===== config.mk =====
export PLATFORM = ihp-sg13g2
export DESIGN_NAME = mul_div_unit_flat
export DESIGN_NICKNAME = d
export VERILOG_FILES = /design/src/rtl/mdu_pkg.sv /design/src/rtl/mul_div_unit_if.sv /design/src/rtl/mdu_iter_step.sv /design/src/rtl/mul_div_unit.sv /design/src/flat_wrapper.sv
export SDC_FILE = /design/constraint.sdc
export NUM_CORES = 1
export LEC_CHECK = 0
export BUFFER_PORTS_ARGS = -buffer_cell sg13g2_buf_4
export CAP_MARGIN = 20
export CORE_MARGIN = 35
export CORE_UTILIZATION = 30
export DETAILED_ROUTE_END_ITERATION = 10
export GPL_TIMING_DRIVEN = 0
export PLACE_DENSITY = 0.55
export SYNTH_ARGS = -nofsm -noshare
export SYNTH_HDL_FRONTEND = slang
export SYNTH_HIERARCHICAL = 1
export SYNTH_SLANG_ARGS = --single-unit

===== constraint.sdc =====
create_clock -name clk -period 2.9 [get_ports clk]
set_input_delay 0.145 -clock clk [delete_from_list [all_inputs] [get_ports clk]]
set_output_delay 0.145 -clock clk [all_outputs]
set_load 0.005 [all_outputs]

===== src/rtl/mdu_pkg.sv =====
// Shared definitions for the iterative multiply/divide unit: op encodings,
// FSM state type and the default datapath width.
package mdu_pkg;

   localparam int WIDTH_DEF = 32;

   localparam logic [1:0] MDU_MULT_U = 2'b00;
   localparam logic [1:0] MDU_DIV_U  = 2'b01;
   localparam logic [1:0] MDU_MULT_S = 2'b10;
   localparam logic [1:0] MDU_DIV_S  = 2'b11;

   typedef enum logic [2:0] {
      IDLE,
      PREP,
      ITER,
      FIXUP,
      FINISH
   } mdu_state_e;

endpackage


===== src/rtl/mul_div_unit_if.sv =====
// Request/result bundle between pipeline control and the multiply/divide unit.
// master = pipeline control side, slave = the unit itself.
interface mul_div_unit_if #(parameter int WIDTH = 32);

   logic             start;
   logic [1:0]       op;
   logic [WIDTH-1:0] a;
   logic [WIDTH-1:0] b;
   logic             wr_hi;
   logic             wr_lo;
   logic [WIDTH-1:0] wdata;
   logic             busy;
   logic             done;
   logic             div_by_zero;
   logic [WIDTH-1:0] hi;
   logic [WIDTH-1:0] lo;

   modport master (
      output start, op, a, b, wr_hi, wr_lo, wdata,
      input  busy, done, div_by_zero, hi, lo
   );

   modport slave (
      input  start, op, a, b, wr_hi, wr_lo, wdata,
      output busy, done, div_by_zero, hi, lo
   );

endinterface


===== src/rtl/mdu_iter_step.sv =====
// One combinational iteration of the shared accumulator: shift-add for
// multiply, restoring shift-subtract for divide.
module mdu_iter_step #(
   parameter int WIDTH = 32
) (
   input  logic               is_div,
   input  logic [2*WIDTH-1:0] acc,
   input  logic [WIDTH-1:0]   operand,
   output logic [2*WIDTH-1:0] acc_next
);

   logic [WIDTH:0] sum;
   logic [WIDTH:0] trial;
   logic [WIDTH:0] diff;

   // Multiply keeps the carry of the upper-half add so the right shift loses nothing;
   // divide uses the borrow bit of the trial subtraction as its sign.
   always_comb begin
      sum      = {1'b0, acc[2*WIDTH-1:WIDTH]} + {1'b0, operand};
      trial    = acc[2*WIDTH-1:WIDTH-1];
      diff     = trial - {1'b0, operand};
      acc_next = '0;
      if (is_div) begin
         if (!diff[WIDTH])
            acc_next = {diff[WIDTH-1:0], acc[WIDTH-2:0], 1'b1};
         else
            acc_next = {trial[WIDTH-1:0], acc[WIDTH-2:0], 1'b0};
      end else if (acc[0]) begin
         acc_next = {sum, acc[WIDTH-1:1]};
      end else begin
         acc_next = {1'b0, acc[2*WIDTH-1:1]};
      end
   end

endmodule


===== src/rtl/mul_div_unit.sv =====
// Iterative MIPS multiply/divide unit producing HI/LO, one bit per clock.
// Define MDU_SIGNED_EN to build signed op support (op[1]) and the FIXUP state.
module mul_div_unit
   import mdu_pkg::*;
#(
   parameter int WIDTH = WIDTH_DEF,
   parameter int CNT_W = 6
) (
   input logic         clk,
   input logic         reset_n,
   mul_div_unit_if.slave mdu
);

`ifdef MDU_SIGNED_EN
   localparam bit SIGNED_EN = 1'b1;
`else
   localparam bit SIGNED_EN = 1'b0;
`endif

   mdu_state_e         state, state_next;
   logic [CNT_W-1:0]   cnt;
   logic [WIDTH-1:0]   a_q, b_q, opnd;
   logic [2*WIDTH-1:0] acc, acc_next, fin_acc, prod;
   logic               is_div, signed_q, neg_res, neg_rem, dbz;
   logic [WIDTH-1:0]   a_abs, b_abs, quot, rem, res_hi, res_lo;
   logic [WIDTH-1:0]   hi_q, lo_q;
   logic               last_iter, load_result, sw_write;

   mdu_iter_step #(.WIDTH(WIDTH)) u_step (
      .is_div   (is_div),
      .acc      (acc),
      .operand  (opnd),
      .acc_next (acc_next)
   );

   assign last_iter = (cnt == CNT_W'(WIDTH - 1));
   assign sw_write  = (state == IDLE) && !mdu.start && (mdu.wr_hi || mdu.wr_lo);

   always_ff @(posedge clk) begin
      if (!reset_n) state <= IDLE;
      else          state <= state_next;
   end

   // Result is committed on the edge into FINISH so HI/LO change together with done.
   always_comb begin
      state_next  = state;
      load_result = 1'b0;
      case (state)
         IDLE:   if (mdu.start) state_next = PREP;
         PREP:   state_next = ITER;
         ITER: begin
            if (last_iter) begin
               if (SIGNED_EN && signed_q) begin
                  state_next = FIXUP;
               end else begin
                  state_next  = FINISH;
                  load_result = 1'b1;
               end
            end
         end
         FIXUP: begin
            state_next  = FINISH;
            load_result = 1'b1;
         end
         FINISH:  state_next = IDLE;
         default: state_next = IDLE;
      endcase
   end

   assign mdu.busy        = (state == PREP) || (state == ITER) || (state == FIXUP);
   assign mdu.done        = (state == FINISH);
   assign mdu.div_by_zero = (state == FINISH) && dbz;
   assign mdu.hi          = hi_q;
   assign mdu.lo          = lo_q;

   // Sign fix-up is harmless on unsigned ops because both negate flags stay clear.
   always_comb begin
      a_abs   = (signed_q && a_q[WIDTH-1]) ? -a_q : a_q;
      b_abs   = (signed_q && b_q[WIDTH-1]) ? -b_q : b_q;
      fin_acc = (state == FIXUP) ? acc : acc_next;
      prod    = neg_res ? -fin_acc : fin_acc;
      quot    = neg_res ? -fin_acc[WIDTH-1:0] : fin_acc[WIDTH-1:0];
      rem     = neg_rem ? -fin_acc[2*WIDTH-1:WIDTH] : fin_acc[2*WIDTH-1:WIDTH];
      res_hi  = prod[2*WIDTH-1:WIDTH];
      res_lo  = prod[WIDTH-1:0];
      if (is_div) begin
         res_hi = dbz ? a_q : rem;
         res_lo = dbz ? '1  : quot;
      end
   end

   always_ff @(posedge clk) begin
      if (!reset_n) begin
         a_q      <= '0;
         b_q      <= '0;
         opnd     <= '0;
         acc      <= '0;
         cnt      <= '0;
         is_div   <= 1'b0;
         signed_q <= 1'b0;
         neg_res  <= 1'b0;
         neg_rem  <= 1'b0;
         dbz      <= 1'b0;
      end else begin
         case (state)
            IDLE: begin
               if (mdu.start) begin
                  a_q      <= mdu.a;
                  b_q      <= mdu.b;
                  is_div   <= mdu.op[0];
                  signed_q <= SIGNED_EN & mdu.op[1];
               end
            end
            PREP: begin
               cnt     <= '0;
               neg_res <= signed_q & (a_q[WIDTH-1] ^ b_q[WIDTH-1]);
               neg_rem <= signed_q & a_q[WIDTH-1];
               dbz     <= is_div && (b_q == '0);
               if (is_div) begin
                  acc  <= {{WIDTH{1'b0}}, a_abs};
                  opnd <= b_abs;
               end else begin
                  acc  <= {{WIDTH{1'b0}}, b_abs};
                  opnd <= a_abs;
               end
            end
            ITER: begin
               acc <= acc_next;
               cnt <= cnt + CNT_W'(1);
            end
            default: ;
         endcase
      end
   end

   always_ff @(posedge clk) begin
      if (!reset_n) begin
         hi_q <= '0;
         lo_q <= '0;
      end else if (load_result) begin
         hi_q <= res_hi;
         lo_q <= res_lo;
      end else if (sw_write) begin
         if (mdu.wr_hi) hi_q <= mdu.wdata;
         if (mdu.wr_lo) lo_q <= mdu.wdata;
      end
   end

endmodule


===== src/flat_wrapper.sv =====
// flat-port wrapper written by rule: the top's interface ports become plain ports
module mul_div_unit_flat import mdu_pkg::*;
#(
   parameter int WIDTH = WIDTH_DEF,
   parameter int CNT_W = 6
)
  (clk, reset_n, mdu_start, mdu_op, mdu_a, mdu_b, mdu_wr_hi, mdu_wr_lo, mdu_wdata, mdu_busy, mdu_done, mdu_div_by_zero, mdu_hi, mdu_lo);
  mul_div_unit_if #(.WIDTH(WIDTH)) mdu_i ();
  input logic clk;
  input logic reset_n;
  input wire logic [$bits(mdu_i.start)-1:0] mdu_start;
  input wire logic [$bits(mdu_i.op)-1:0] mdu_op;
  input wire logic [$bits(mdu_i.a)-1:0] mdu_a;
  input wire logic [$bits(mdu_i.b)-1:0] mdu_b;
  input wire logic [$bits(mdu_i.wr_hi)-1:0] mdu_wr_hi;
  input wire logic [$bits(mdu_i.wr_lo)-1:0] mdu_wr_lo;
  input wire logic [$bits(mdu_i.wdata)-1:0] mdu_wdata;
  output wire logic [$bits(mdu_i.busy)-1:0] mdu_busy;
  output wire logic [$bits(mdu_i.done)-1:0] mdu_done;
  output wire logic [$bits(mdu_i.div_by_zero)-1:0] mdu_div_by_zero;
  output wire logic [$bits(mdu_i.hi)-1:0] mdu_hi;
  output wire logic [$bits(mdu_i.lo)-1:0] mdu_lo;
  assign mdu_i.start = mdu_start;
  assign mdu_i.op = mdu_op;
  assign mdu_i.a = mdu_a;
  assign mdu_i.b = mdu_b;
  assign mdu_i.wr_hi = mdu_wr_hi;
  assign mdu_i.wr_lo = mdu_wr_lo;
  assign mdu_i.wdata = mdu_wdata;
  assign mdu_busy = mdu_i.busy;
  assign mdu_done = mdu_i.done;
  assign mdu_div_by_zero = mdu_i.div_by_zero;
  assign mdu_hi = mdu_i.hi;
  assign mdu_lo = mdu_i.lo;
  mul_div_unit #(.WIDTH(WIDTH), .CNT_W(CNT_W)) u_core (.clk(clk), .reset_n(reset_n), .mdu(mdu_i));
endmodule

# Word level (Yosys, flattened, before mapping)
# Cells that the tools add are included.
dict set report totals {
  regBits 235
  inputBits 103
  out_inout_bits 67
}
dict set report op_classes {
  add_sub_neg 3
  n_eq_ne 7
  n_mux 23
  reduce_logical 18
}
# operator count
set ops {}
lappend ops {{2-to-1 mux 32 bit} 12}
lappend ops {{2-to-1 mux 64 bit} 4}
lappend ops {{one-hot mux 64 bit (2 select lines)} 1}
lappend ops {{adder 32 x 32 -> 33 bit} 1}
lappend ops {{subtractor 33 x 32 -> 33 bit} 1}
lappend ops {{logical NOT 32 bit} 1}
lappend ops {{one-hot mux 3 bit (4 select lines)} 1}
lappend ops {{one-hot mux 6 bit (2 select lines)} 1}
lappend ops {{AND reduction 2 bit} 4}
lappend ops {{nonzero test 2 bit} 4}
lappend ops {{adder 6 x 1 -> 6 bit (second input constant)} 1}
lappend ops {{equality test 3 x 2 -> 1 bit (second input constant)} 2}
lappend ops {{equality test 6 x 5 -> 1 bit (second input constant)} 1}
lappend ops {{2-to-1 mux 3 bit} 2}
lappend ops {{logical AND 1 bit} 4}
lappend ops {{equality test 3 x 1 -> 1 bit (second input constant)} 1}
lappend ops {{equality test 3 bit (second input constant)} 1}
lappend ops {{logical NOT 3 bit} 1}
lappend ops {{logical OR 1 bit} 3}
lappend ops {{!= test 2 x 1 -> 1 bit (second input constant)} 1}
lappend ops {{!= test 2 bit (second input constant)} 1}
lappend ops {{one-hot mux 1 bit (2 select lines)} 1}
lappend ops {{logical NOT 1 bit} 1}
lappend ops {{2-to-1 mux 1 bit} 1}

# Depth between registers and ports, before layout
# Gate-level depths: netlist of the first run.
dict set report depth {
  ltp_word 7
  ltp_mapped 22
  depth_no_buf 18
}

# Modules after synthesis
# The synthesis of the first run kept the hierarchy.
# mod n_inst cells_per_inst area_each_um2 seq_area_each_um2
set by_module_without_submodules {}
lappend by_module_without_submodules {mul_div_unit 1 1364 23451.3 11512.4}
lappend by_module_without_submodules {mdu_iter_step 1 791 8338.8 0.0}

# Least setup slack after synthesis of the first run
# Ideal clock, no wire load.
dict set report synth_path {
  path_type {reg-to-reg}
  from {register u_core.acc[41]}
  to {register u_core.hi_q[30] (netlist: u_core/mdu.hi[30])}
  arrival_ps 2560
  required_ps 2783
  setup_slack_ps 223
  path_stages_with_launch 23
  synth_period_minus_slack_ps 2677
  path_cell_list {dfrbpq_1 -> buf_8 -> and2_1 -> buf_2 -> a221oi_1 -> a21oi_1 -> a221oi_1 -> o21ai_1 -> a21o_1 -> a221oi_1 -> o21ai_1 -> buf_4 -> o21ai_1 -> a221oi_1 -> buf_4 -> or4_1 -> and4_1 -> a221oi_1 -> nand3b_1 -> inv_1 -> mux2_1 -> a221oi_1 -> a21o_1}
}
dict set report synth_between {
  elab_chain_cells 7
  word_cells_on_any_way 9
  cone_classes {add/sub (2); mux (7)}
}
# element line_no
set synth_lines {}
lappend synth_lines {{start, declared} mul_div_unit.sv:23} ;# logic [2*WIDTH-1:0] acc, acc_next, fin_acc, prod;
lappend synth_lines {{start signal, assigned} mul_div_unit.sv:120} ;# acc <= {{WIDTH{1'b0}}, a_abs};
lappend synth_lines {{start signal, assigned} mul_div_unit.sv:123} ;# acc <= {{WIDTH{1'b0}}, b_abs};
lappend synth_lines {{start signal, assigned} mul_div_unit.sv:128} ;# acc <= acc_next;
lappend synth_lines {{subtractor 33 x 32 -> 33 bit or adder 32 x 32 -> 33 bit (tied branches)} {mdu_iter_step.sv:21, mdu_iter_step.sv:19}}
lappend synth_lines {{2-to-1 mux 64 bit, on equally long branches} {mdu_iter_step.sv:24, mdu_iter_step.sv:28}}
lappend synth_lines {{2-to-1 mux 64 bit *} mdu_iter_step.sv:23} ;# if (is_div) begin
lappend synth_lines {{named net u_core.acc_next[62]} mul_div_unit.sv:23}
lappend synth_lines {{2-to-1 mux 64 bit *} mul_div_unit.sv:80} ;# fin_acc = (state == FIXUP) ? acc : acc_next;
lappend synth_lines {{2-to-1 mux 32 bit} mul_div_unit.sv:87} ;# res_hi = dbz ? a_q : rem;
lappend synth_lines {{2-to-1 mux 32 bit *} mul_div_unit.sv:86} ;# if (is_div) begin
lappend synth_lines {{2-to-1 mux 32 bit *} mul_div_unit.sv:140} ;# end else if (load_result) begin
lappend synth_lines {{end signal, assigned} mul_div_unit.sv:141} ;# hi_q <= res_hi;
lappend synth_lines {{end signal, assigned} mul_div_unit.sv:144} ;# if (mdu.wr_hi) hi_q <= mdu.wdata;
lappend synth_lines {{end, declared} mul_div_unit.sv:26} ;# logic [WIDTH-1:0] hi_q, lo_q;
# Mark *: on every way through the listed nets, which the timed path passes. The rest lies on a longest branch.
# A chain may end at the register's enable or synchronous reset.

# Worst setup path in the final report of the first run
dict set report layout_path {
  from {register u_core.acc[42]}
  to {register u_core.hi_q[3] (netlist: u_core/mdu.hi[3])}
}
dict set report layout_between {
  elab_chain_cells 7
}
# element line_no
set layout_lines {}
lappend layout_lines {{subtractor 33 x 32 -> 33 bit *} mdu_iter_step.sv:21} ;# diff = trial - {1'b0, operand};
lappend layout_lines {{2-to-1 mux 64 bit *} mdu_iter_step.sv:24} ;# if (!diff[WIDTH])
lappend layout_lines {{2-to-1 mux 64 bit *} mdu_iter_step.sv:23}
lappend layout_lines {{named net u_core.acc_next[35]} mul_div_unit.sv:23}
lappend layout_lines {{2-to-1 mux 64 bit *} mul_div_unit.sv:80}
lappend layout_lines {{2-to-1 mux 32 bit} mul_div_unit.sv:87}
lappend layout_lines {{2-to-1 mux 32 bit *} mul_div_unit.sv:86}
lappend layout_lines {{2-to-1 mux 32 bit *} mul_div_unit.sv:140}
# Marked as above.

==> results by stage, run 1 <==
Run status:
- The run finished, with violations left.
- The checks that failed: setup timing.

Final layout:
- Cells fill 39.9% of the core in the end.
- 0 antenna diodes ended up in the layout.
- The number of fill cells is 6641.
- The area growth from synthesis to layout is 31.3%.
- The finished layout holds 2963 standard cells, fillers aside.
- The number of nets in the layout is 3065.
- Cells with a size suffix above 1 make up 14.1% of the layout.

Power and ir drop:
- Net switching is 23.0% of the power.
- The internal power of the cells totals 7.82 mW.
- Summed over all nets, the switching power comes to 2.34 mW.
- The peak ir drop on the vdd network is 20.0 mV.
- The analysis attributes to cell leakage a power of 4170 nW.
- The clock network burns 31.5% of the power.
- Sequential cells burn 47.4% of the power.
- Combinational logic burns 21.2% of the power.
- For this design the ratio of total power to cell area is 244 nW/µm².

STA:
- The worst path uses 118% of the clock period.
- The number of max-fanout violations in the final report is 0.
- Measured against its own limit, the worst slew margin works out to 75.8%.
- The worst clock skew is 0.0121 ns.
- The minimum clock period after layout is 3.42 ns.
- The final setup violation count is 64.
- The max-slew violation count was 0.
- At the pin with the least slew margin, the transition time is 0.608 ns.
- Setup slack on the critical path of the routed design comes to -0.518 ns.
- Setup repair after global routing could not meet its margin everywhere.
- The hold violation total from the final report is 0.
- Based on the critical path, the design can be clocked at up to 293 MHz.

Floorplan:
- For this design the top-level I/O count stands at 170.
- The die covers 156000 µm².
- The initial utilization of the core area, before any placement, comes to 30.4%.
- The site row count is 85.
- The overall die width is 396 µm.
- The chip height is 396 µm.
- The area of the placeable core is 105000 µm².
- The number of tap instances is 0.

Synth:
- Counting every instance in the synthesized netlist gives 2155.
- The mapped netlist covers 31800 µm².
- The commonest register cell after synthesis is sg13g2_dfrbpq_1.
- Dividing the synthesized area by the synthesized cell count gives 14.8 µm².
- Of the total synthesized cell area, the portion taken by AND, OR, NAND and NOR gates is 22.7%.
- The compound-cell area share of the yosys netlist is 16.1%.
- The share of synthesized area occupied by flip-flops and latches is 36.2%.
- After synthesis, the largest family of logic cells by area is simple AND/OR/NAND/NOR gates.
- The XOR/XNOR share of the synthesized area is 4.06%.
- For this run, the number of Yosys warnings is 5.
- Synthesis instantiated 38 different standard cells from the library.
- The flip-flop and latch count after synthesis is 235.
- The share of cell area taken by muxes after synthesis is 11.9%.

Drt:
- The Metal4 wire length is 5.13 mm.
- After detailed routing, the average wire length per cell comes to 36.4 µm.
- The sum of routed wire segments on Metal2 is 48.9 mm.
- Dividing the detail-routed via count by the number of cells gives 6.31.
- The total detailed-routing wirelength is 108 mm.
- For this run, design rule violations remaining after detail routing come to 0.
- For this run, the detailed router's first-pass iteration total came to 5.
- The count of vias placed by the detailed router is 18700.
- For this block, the initial DRC count from the detailed router was 1312.
- The count of nets left with antenna violations after detail routing is 0.
- The routed length on Metal3 is 53.6 mm.

Critical path:
- The worst setup path is launched from a register.
- The cell repeated most along the worst path is sg13g2_a221oi_1.
- At the worst endpoint, the arrival time is 3.57 ns.
- For this run, the slowest stage of the critical path takes 0.33 ns.
- The highest net fanout along the worst path is 8.
- The dominant delay contributor by cell family on the critical path is compound AO/OA/AOI/OAI gates.
- The critical path required time is 3.05 ns.
- The endpoint class of the critical path is a register.
- The setup path with the least slack is of type register to register.
- The total buffers and inverters traversed by the critical path is 10.
- The cell with the largest stage delay on the worst path is sg13g2_a221oi_1.

GRT:
- The maximum number of pins on one net before global-route repair is 11.
- The first global-routing pass estimated 153 mm of wire.
- The initial antenna violation count came to 0.
- The number of global-route vias before repair is 18600.
- Global routing used 8.78% of the available tracks.
- The aggregate global routing overflow is 0.

Clock network:
- The clock tree synthesis step divided the H-tree into 3 levels.
- The TritonCTS sink count is 235.
- The buffer type at the clock tree root is sg13g2_buf_16.
- The maximum clock path buffer count is 3.
- After clock tree synthesis, the clock-pin slew on the worst setup and hold paths is 0.03 ns.
- TritonCTS built the clock tree.
- The clock reaches the later pin of the worst-skew pair after 0.27 ns.
- Counting the buffers created by CTS gives 39.

Placement:
- In this run the tool buffered the top-level ports with 166 buffer cells.
- The weighted congestion at the end of routability-driven global placement is 0.552.
- The instance count after placement with tap cells included is 2733.
- Once detailed placement completed, the half-perimeter wirelength came to 88.1 mm.

Min path:
- The path class of the tightest hold or removal check is input port to register.

Job:
- Max-cap violations in this run came to 0.
## sequential cells by signal, indices dropped and copies added, names as in the netlist
register and cells:
u_core/acc 64, u_core/a_q 32, u_core/b_q 32, u_core/mdu.hi 32, u_core/mdu.lo 32, u_core/opnd 32, u_core/cnt 6, u_core/state 3
u_core/dbz 1, u_core/is_div 1
## metrics by stage
stage	worst slack [ns]	instance area (µm²)	hold slack [ns]	total power [mW]	TNS (ns)
finish	-0.518	41700	0.0803	10.2	-17.72
global route	-0.711	41700	0.0214	10.5	-29.97
CTS	-0.360	41800	0.0275	10.1	-11.81
detailed placement	-0.970	37200	0.309	6.56	-38.02
global placement	-0.611	35900	0.303	6.46	-19.57
floorplan	0.223	33500	0.258	5.87	0
## worst register-to-register path, stage delays in order, from the launching register on
cell,delay (ns)
sg13g2_dfrbpq_2,0.19
sg13g2_buf_8,0.08
sg13g2_buf_8,0.08
sg13g2_inv_2,0.04
sg13g2_a21oi_2,0.06
sg13g2_o21ai_1,0.11
sg13g2_a221oi_1,0.13
sg13g2_nand3b_1,0.18
sg13g2_o21ai_1,0.17
sg13g2_buf_1,0.11
sg13g2_a221oi_1,0.08
sg13g2_buf_2,0.11
sg13g2_a221oi_1,0.20
sg13g2_nor4_2,0.11
sg13g2_nor3_2,0.14
sg13g2_a21o_1,0.11
sg13g2_nand3_1,0.12
sg13g2_buf_8,0.14
sg13g2_buf_16,0.09
sg13g2_buf_16,0.07
sg13g2_and4_1,0.07
sg13g2_a221oi_1,0.12
sg13g2_buf_1,0.12
sg13g2_inv_2,0.03
sg13g2_mux2_1,0.13
sg13g2_a221oi_1,0.33
sg13g2_a21o_1,0.15
## power by group through the flow
| stage | sequential (mW) | combinational, mW | clock (mW) |
|---|---|---|---|
| 4_1_cts | 4.81 | 2.10 | 3.21 |
| 2_1_floorplan | 4.77 | 1.11 | 0 |
| 5_1_grt | 4.83 | 2.32 | 3.35 |
| 3_3_place_gp | 4.84 | 1.62 | 0 |
| 6_report | 4.81 | 2.15 | 3.20 |
| 3_5_place_dp | 4.84 | 1.72 | 0 |
## layout make-up
class,instances,area [µm²],share of cell area [%]
Clock buffer,42,1910,4.57
Inverter,136,748,1.79
Timing Repair Buffer,540,6030,14.4
Buffer,222,2120,5.08
Sequential cell,235,11500,27.6
Tie cell,235,1710,4.09
Multi-Input combinational cell,1553,17700,42.4
## synth_stat cells, types with 47 or more instances
cell type | n | area share [%]
sg13g2_a21o_1 | 49 | 2.0
sg13g2_a21oi_1 | 57 | 1.6
sg13g2_a221oi_1 | 136 | 6.2
sg13g2_a22oi_1 | 47 | 1.6
sg13g2_and2_1 | 105 | 3.0
sg13g2_buf_1 | 160 | 3.7
sg13g2_dfrbpq_1 | 235 | 36
sg13g2_inv_1 | 135 | 2.3
sg13g2_mux2_1 | 209 | 12
sg13g2_nand2_1 | 139 | 3.2
sg13g2_nand3_1 | 84 | 2.4
sg13g2_nand4_1 | 54 | 1.8
sg13g2_nor2_1 | 197 | 4.5
sg13g2_nor3_1 | 48 | 1.4
sg13g2_o21ai_1 | 161 | 4.6
sg13g2_xnor2_1 | 69 | 3.2
## cell families after synthesis
kind of cell,count (synthesis)
AO/OA/AOI/OAI,453
XOR/XNOR,89
buffers and inverters,366
flip-flops,235
multiplexers,209
other,1
AND/OR/NAND/NOR,802
## placed cells by master (no fill, tap or decap), types with 6 or more instances in the layout
cell type          n
sg13g2_xnor2_1    69
sg13g2_or2_1      13
sg13g2_buf_8      27
sg13g2_a22oi_1    47
sg13g2_buf_1     469
sg13g2_nor4_1      9
sg13g2_and3_1     25
sg13g2_nor2_2      6
sg13g2_or4_1       8
sg13g2_nand2_2    26
sg13g2_o21ai_1   161
sg13g2_nand3_1    84
sg13g2_nor2_1    191
sg13g2_a21o_1     49
sg13g2_buf_16     61
sg13g2_xor2_1     20
sg13g2_nor3_1     47
sg13g2_a21oi_2    13
sg13g2_and4_1     30
sg13g2_buf_2      62
sg13g2_buf_4     185
sg13g2_nand3b_1   10
sg13g2_a221oi_1  136
sg13g2_tiehi     235
sg13g2_nand4_1    54
sg13g2_dfrbpq_1  221
sg13g2_a21oi_1    46
sg13g2_mux2_1    209
sg13g2_nand2_1   114
sg13g2_nand2b_1   41
sg13g2_nor2b_1    17
sg13g2_and2_1    105
sg13g2_nor4_2      9
sg13g2_inv_1     132
sg13g2_dfrbpq_2   14
## final timing paths
| check | start | end | slack (ns) | cells after the start |
|---|---|---|---|---|
| hold / removal | mdu_wdata[27] | u_core/mdu.lo[27] | 0.08 | 3 |
| hold reg to reg | u_core/acc[51] | u_core/acc[51] | 0.32 | 2 |
| setup / recovery | u_core/acc[42] | u_core/mdu.hi[3] | -0.52 | 26 |
| setup reg to reg | u_core/acc[42] | u_core/mdu.hi[3] | -0.52 | 26 |
## layer usage
metal / vias up / global-route usage, % / part of all wire [%]
Metal1: 9176 / - / -
Metal2: 8746 / 19.3 / 45
Metal3: 765 / 15.8 / 50
Metal4: 13 / 0.236 / 4.8
Metal5: - / 0.0436 / 0.25
## timing repair
action / CTS / global route
setup endpoints to repair: 66 / 66
hold buffers: 0 / 0
pin swaps: 121 / 71
resized for setup: 164 / 36
setup buffers: 221 / 46
cloned: 0 / 0
(Power assumes the default switching activity.)
==> inputs of run 2 (changes only) <==
BUFFER_PORTS_ARGS = -buffer_cell sg13g2_buf_2   (was -buffer_cell sg13g2_buf_4)
CTS_CLUSTER_SIZE = 5   (was not set)
==> results by stage, run 2 (same netlist as run 1, synthesis figures left out) <==
Run status:
- The run finished, with violations left.
- The checks that failed: setup timing.

Placement:
- The HPWL reported at the end of detailed placement is 88.1 mm (about the same).
- The instance count after placement with tap cells included is 2735 (+0.073%).
- The number of I/O port buffers is 166 (unchanged).
- The weighted congestion at the end of routability-driven global placement is 0.556 (+0.82%).

GRT:
- The maximum number of pins on one net before global-route repair is 9 (-2).
- The global-route wire length before repair is 151 mm (-1.4%).
- The initial antenna violation count is 0 (unchanged).
- The total global routing track utilization is 8.69% (-0.093 points).
- The number of global-route vias before repair is 18400 (-1.2%).
- The aggregate global routing overflow is 0 (unchanged).

Power and ir drop:
- The total power density per cell area is 264 nW/µm² (+8.6%).
- The share of power burned in registers is 44.4% (-3.0 points).
- The leakage dissipation was 4200 nW (+0.74%).
- The combinational group share of total power is 17.6% (-3.6 points).
- The peak ir drop on the vdd network is 7.99 mV (-60%).
- The reported net switching power is 2.45 mW (+5.1%).
- The switching share of power is 22.7% (-0.34 points).
- The total internal power is 8.38 mW (+7.1%).
- The power after layout came to 10.8 mW (+6.6%).
- The part of the power in the clock network is 38.0% (+6.5 points).

Clock network:
- The H-tree depth came to 3 (unchanged).
- The maximum clock path buffer count came to 3 (unchanged).
- The clock latency on the worst-skew pair is 0.29 ns (+0.02 ns).
- The clock input transition at the sequential cells of the worst setup and hold paths is 0.03 ns (about the same).
- The buffer type at the clock tree root is sg13g2_buf_16.
- The total CTS buffers is 56 (+44%).
- The CTS tree is done.
- The TritonCTS sink count is 235 (unchanged).

Floorplan:
- The effective utilization at floorplan is 30.4% (unchanged).
- The chip height was 396 µm (unchanged).
- The die footprint is 156000 µm² (unchanged).
- The area of the placeable core came to 105000 µm² (unchanged).
- The number of tap instances is 0 (unchanged).
- The overall die width is 396 µm (unchanged).
- The site row count is 85 (unchanged).
- The number of top-level pins is 170 (unchanged).

Final layout:
- The flip-flop count of the largest register, all copies and words added is 64 (unchanged).
- Ranked by flip-flop count, first place goes to u_core/acc.
- The total area of sequential cells is 11500 µm² (unchanged).
- The antenna diode count is 0 (unchanged).
- The library cell used most frequently in the layout, excluding fill and tap cells, is sg13g2_buf_1.
- The multi-input combinational cell area was 17600 µm² (-0.56%).
- The share of post-route cells with drive strength above 1 came to 13.4% (-0.68 points).
- The number of nets in the layout is 3084 (+0.62%).
- The final design utilization is 39.2% (-0.71 points).
- Leaving out fill and tap cells, the most frequent cells in the layout are 477 x sg13g2_buf_1, 235 x sg13g2_tiehi, 229 x sg13g2_buf_2.
- The number of fill cells was 6662 (+0.32%).
- Relative to the synthesized area, the layout overhead comes to 28.9%.
- The final cell count without fillers is 2980 (+0.57%).

Drt:
- The total detailed-routing wirelength is 108 mm (about the same).
- The detail-routed via count per cell came to 6.29 (-0.27%).
- The count of nets left with antenna violations after detail routing is 0 (unchanged).
- The final routed wire length divided by cell count came to 36.2 µm (-0.54%).
- The number of iterations in the first detailed-routing pass came to 5 (unchanged).
- The number of remaining DRC errors is 0 (unchanged).
- The count of vias placed by the detailed router is 18800 (+0.30%).
- The initial DRC count came to 1276 (-2.7%).

STA:
- The final setup violation count is 64 (unchanged).
- Setup repair after global routing could not meet its margin everywhere.
- The worst setup margin is -0.632 ns (-0.114 ns).
- The actual transition at the worst max-transition pin is 0.541 ns (-0.0667 ns).
- The fmax is 283 MHz (-3.2%).
- The worst clock skew came to 0.0106 ns (-0.00147 ns).
- The max-slew violation count is 0 (unchanged).
- The tightest hold margin came to 0.0694 ns (-0.0109 ns).
- The part of the cycle the worst path needs came to 122% (+3.9 points).
- The number of max-fanout violations in the final report is 0 (unchanged).
- The worst slew margin relative to its limit came to 78.4% (+2.7 points).
- The minimum clock period after layout was 3.53 ns (+0.114 ns).
- The hold violation total from the final report is 0 (unchanged).

Critical path:
- Tracing the worst setup path back leads to its startpoint at u_core/acc[36].
- The end of the worst register-to-register path is u_core/mdu.hi[8].
- The startpoint type of the worst setup path is a register.
- The number of cells on the worst reg-to-reg path was 28 (+7.7%).
- The critical path is of the register to register type.
- The largest individual stage delay along the critical path comes from the cell sg13g2_a221oi_1.
- The worst setup path is captured at a register.
- The capturing element of the worst setup path is u_core/mdu.hi[8].
- The highest net fanout along the worst path is 8 (unchanged).
- The maximum cell stage delay along the critical path is 0.39 ns (+0.06 ns).
- In this run the critical register-to-register path is launched from u_core/acc[36].
- The critical path required time is 3.06 ns (about the same).
- The internal reg-to-reg setup slack came to -0.63 ns (-0.11 ns).
- In this design, the critical path's most frequently occurring cell is sg13g2_a221oi_1.
- The arrival time at the worst endpoint is 3.69 ns (+0.12 ns).

Min path:
- The path class of the tightest hold or removal check is input port to register.

Job:
- The number of violations of the max-capacitance limit is 0 (unchanged).
[run 2: stage by stage]
stage	setup TNS, ns	setup WS [ns]	cell area [µm²]
detailed placement	-37.82	-0.953	36300
global placement	-21.01	-0.657	35000
CTS	-11.72	-0.377	40400
finish	-19.45	-0.632	41000
floorplan	0	0.223	33500
global route	-33.07	-0.767	41000
[run 2: layout make-up]
class | count | area share [%]
buffer | 222 | 4.99
clock buffer | 57 | 6.31
inverter | 136 | 1.82
multi-input combinational | 1553 | 42.9
sequential | 235 | 28.2
tie | 235 | 4.16
timing repair buffer | 542 | 11.7
[run 2: what timing repair did]
item                       CTS  global route
gates resized for setup     92            49
hold buffers                 0             0
setup endpoints to repair   66            66
gates cloned                 0             0
pin swaps                  107            35
setup buffers              147            78
[run 2: power groups by stage]
stage / Combinational (mW) / Sequential, mW / Clock, mW
final: 1.91 / 4.81 / 4.11
after global routing: 2.06 / 4.84 / 4.26
after CTS: 1.83 / 4.81 / 4.12
after detailed placement: 1.67 / 4.84 / 0
after global placement: 1.57 / 4.83 / 0
after floorplan: 1.11 / 4.77 / 0
[run 2: how the worst min path moves through the flow]
| stage | start | endpoint | slack [ns] | depth (start not counted) |
|---|---|---|---|---|
| floorplan | mdu_wdata[0] | u_core/mdu.lo[0] | 0.26 | 2 |
| global placement | u_core/acc[54] | u_core/acc[54] | 0.30 | 2 |
| detailed placement | u_core/acc[40] | u_core/acc[40] | 0.31 | 2 |
| CTS | mdu_wdata[0] | u_core/mdu.lo[0] | 0.006 | 3 |
| global route | mdu_wdata[27] | u_core/mdu.lo[27] | 0.02 | 3 |
| finish | mdu_wdata[27] | u_core/mdu.lo[27] | 0.07 | 3 |
[run 2: critical path, delay by kind of cell, from the launching register on]
family / cells / cell delay, ns
compound gates: 9 / 1.30
buf+inv: 11 / 1.12
mux: 1 / 0.13
simple gates: 7 / 0.64
flops: 1 / 0.20
[run 2: per-layer routing]
layer | vias to the layer above | track usage (%) | wire (µm)
Metal1 | 9215 | - | -
Metal2 | 8747 | 18.8 | 47800
Metal3 | 785 | 15.9 | 54400
Metal4 | 9 | 0.239 | 5730
Metal5 | - | 0 | 29
==> inputs of run 3 (changes only) <==
REMOVE_ABC_BUFFERS = 1   (was not set)
==> results by stage, run 3 (same netlist as run 1, synthesis figures left out) <==
Run status:
- The flow ran to the end, but the final reports show violations.
- The checks that failed: setup timing.

STA:
- The hold violation total from the final report is 0 (unchanged).
- The max-slew violation count is 0 (unchanged).
- The final setup violation count came to 35 (-45%).
- The actual transition at the worst max-transition pin is 0.592 ns (+0.0512 ns).
- The worst clock skew is 0.0112 ns (+0.000578 ns).
- The tightest hold margin came to 0.0715 ns (+0.00207 ns).
- The number of max-fanout violations in the final report came to 0 (unchanged).
- The worst setup margin is -0.230 ns (+0.402 ns).
- Setup repair after global routing could not meet its margin everywhere.
- The part of the cycle the worst path needs came to 108% (-14 points).
- The minimum clock period after layout is 3.13 ns (-0.402 ns).
- The fmax is 320 MHz (+13%).
- The worst slew margin relative to its limit is 76.4% (-2.0 points).

Final layout:
- The multi-input combinational cell area is 17600 µm² (+0.11%).
- The share of post-route cells with drive strength above 1 was 12.4% (-0.97 points).
- The antenna diode count is 0 (unchanged).
- The final design utilization is 38.2% (-0.95 points).
- The top cell types in the final layout, fill and taps aside, are 397 x sg13g2_buf_1, 235 x sg13g2_tiehi, 216 x sg13g2_dfrbpq_1.
- The most frequent standard cell in the layout excluding fill and tap cells is sg13g2_buf_1.
- The total area of sequential cells is 11500 µm² (about the same).
- The number of fill cells came to 6660 (-0.030%).
- The number of nets in the layout is 2954 (-4.2%).
- Compared with the post-synthesis result, the final layout area differs by 25.8%.
- The flip-flop count of the largest register, all copies and words added is 64 (unchanged).
- The register containing the most flip-flops in the final layout is u_core/acc.

Job:
- The number of violations of the max-capacitance limit is 0 (unchanged).

Critical path:
- The highest net fanout along the worst path is 6 (-2).
- The number of gates on the worst path with buffers counted is 22 (-21%).
- The signal on the critical path passes through buf_8, or2_1, nand4_1, nor4_2, nand2_1, o21ai_1, buf_2, a21o_1, a221oi_1, o21ai_1, o21ai_1, a221oi_1, buf_2, buf_8, or4_1, and4_1, nand4_1, nand3b_1, inv_1, mux2_1, a221oi_1, a21o_1.
- The total buffers and inverters traversed by the critical path is 5 (-6).
- The capturing element of the worst setup path is u_core/mdu.hi[30].
- The critical path required time is 3.07 ns (about the same).
- The endpoint class of the critical path is a register.
- The arrival time at the worst endpoint was 3.30 ns (-0.39 ns).
- The slowest stage of the critical path belongs to the cell sg13g2_nor4_2.
- The maximum cell stage delay along the critical path is 0.21 ns (-0.18 ns).
- The number of cells on the worst reg-to-reg path is 22 (-21%).
- The end of the worst register-to-register path is u_core/mdu.hi[30].
- The startpoint type of the worst setup path is a register.
- The dominant delay contributor by cell family on the critical path is compound AO/OA/AOI/OAI gates.
- The first element of the critical path is u_core/acc[43].
- The startpoint of the worst register-to-register path is u_core/acc[43].
- The startpoint-to-endpoint class of the critical path is register to register.
- The internal reg-to-reg setup slack is -0.23 ns (+0.40 ns).

Floorplan:
- The number of top-level pins is 170 (unchanged).
- The chip height was 396 µm (unchanged).
- The area of the placeable core is 105000 µm² (unchanged).
- The overall die width is 396 µm (unchanged).
- The site row count came to 85 (unchanged).
- The number of tap instances is 0 (unchanged).
- The effective utilization at floorplan is 30.4% (unchanged).
- The die footprint was 156000 µm² (unchanged).

Power and ir drop:
- The total power density per cell area is 270 nW/µm² (+2.2%).
- The power after layout is 10.8 mW (-0.22%).
- The peak ir drop on the vdd network is 6.28 mV (-21%).
- The leakage dissipation was 4260 nW (+1.5%).

GRT:
- The maximum number of pins on one net before global-route repair came to 9 (unchanged).
- The global-route wire length before repair is 149 mm (-1.0%).
- The initial antenna violation count is 0 (unchanged).
- The total global routing track utilization was 8.59% (-0.10 points).
- The number of global-route vias before repair is 18100 (-1.8%).
- The aggregate global routing overflow came to 0 (unchanged).

Placement:
- The number of I/O port buffers was 168 (+1.2%).
- The weighted congestion at the end of routability-driven global placement came to 0.514 (-7.5%).
- The HPWL reported at the end of detailed placement is 83.2 mm (-5.6%).

Clock network:
- The clock latency on the worst-skew pair was 0.29 ns (about the same).
- The clock input transition at the sequential cells of the worst setup and hold paths is 0.02 ns (about the same).
- The total CTS buffers is 56 (unchanged).
- The tree is rooted in a sg13g2_buf_16.
- The TritonCTS sink count is 235 (unchanged).
- The H-tree depth is 3 (unchanged).
- The CTS tree is done.
- The maximum clock path buffer count is 3 (unchanged).

Drt:
- The count of vias placed by the detailed router is 18500 (-1.3%).
- The number of remaining DRC errors is 0 (unchanged).
- The final routed wire length divided by cell count is 37.1 µm (+2.5%).
- The initial DRC count was 1474 (+16%).
- The total detailed-routing wirelength is 106 mm (-2.0%).
- The count of nets left with antenna violations after detail routing was 0 (unchanged).
- The number of iterations in the first detailed-routing pass came to 5 (unchanged).
- The detail-routed via count per cell came to 6.50 (+3.2%).

Min path:
- In this run the worst hold path is classified as input port to register.
run 3: final cells by class:
cell class / count / area share [%]
repair buffers: 634 / 14.5
clock buffers: 57 / 6.46
multi-input cells: 1553 / 44.0
inverters: 136 / 1.88
tie cells: 235 / 4.26
flip-flops and latches: 235 / 28.9
run 3: worst min-delay path: stages:
cell,delay (ns)
sg13g2_buf_2,0.07
sg13g2_nand2_1,0.03
sg13g2_nand3_1,0.06
run 3: worst min-delay path by stage:
| stage | from | cells after the start | slack (ns) | to |
|---|---|---|---|---|
| 2_1_floorplan | reset_n | 1 | 0.23 | u_core/a_q[0] |
| 3_3_place_gp | u_core/mdu.lo[19] | 2 | 0.31 | u_core/mdu.lo[19] |
| 3_5_place_dp | u_core/opnd[18] | 2 | 0.31 | u_core/opnd[18] |
| 4_1_cts | mdu_wdata[1] | 3 | 0.0004 | u_core/mdu.lo[1] |
| 5_1_grt | mdu_wdata[30] | 3 | 0.009 | u_core/mdu.lo[30] |
| 6_report | mdu_wdata[27] | 3 | 0.07 | u_core/mdu.lo[27] |
run 3: power by group:
part | switching (mW) | internal, mW | total [mW]
Clock | 1.28 | 2.85 | 4.13
Sequential | 0.147 | 4.67 | 4.81
Combinational | 1.00 | 0.857 | 1.86
run 3: metal layers:
layer | track usage, % | wire (µm) | up-vias
Metal1 | - | - | 8953
Metal2 | 19.7 | 49000 | 8687
Metal3 | 14.3 | 48800 | 852
Metal4 | 0.931 | 7830 | 22
Metal5 | 0.0196 | 200 | -
run 3: through the flow:
| stage | area [µm²] | setup TNS, ns | worst slack [ns] | instances |
|---|---|---|---|---|
| 2_1_floorplan | 31400 | -154.10 | -1.61 | 2159 |
| 3_3_place_gp | 32900 | -648.99 | -4.69 | 2327 |
| 3_5_place_dp | 35200 | -44.95 | -0.944 | 2635 |
| 4_1_cts | 39500 | -2.52 | -0.136 | 2830 |
| 5_1_grt | 40000 | -14.47 | -0.445 | 2850 |
| 6_report | 40000 | -4.50 | -0.230 | 2850 |
run 3: timing repair:
| action | CTS | global route |
|---|---|---|
| gates resized for setup | 118 | 52 |
| setup endpoints to repair | 73 | 81 |
| pin swaps | 99 | 88 |
| hold endpoints to repair | 4 | 1 |
| hold buffers | 4 | 1 |
| setup buffers | 149 | 59 |
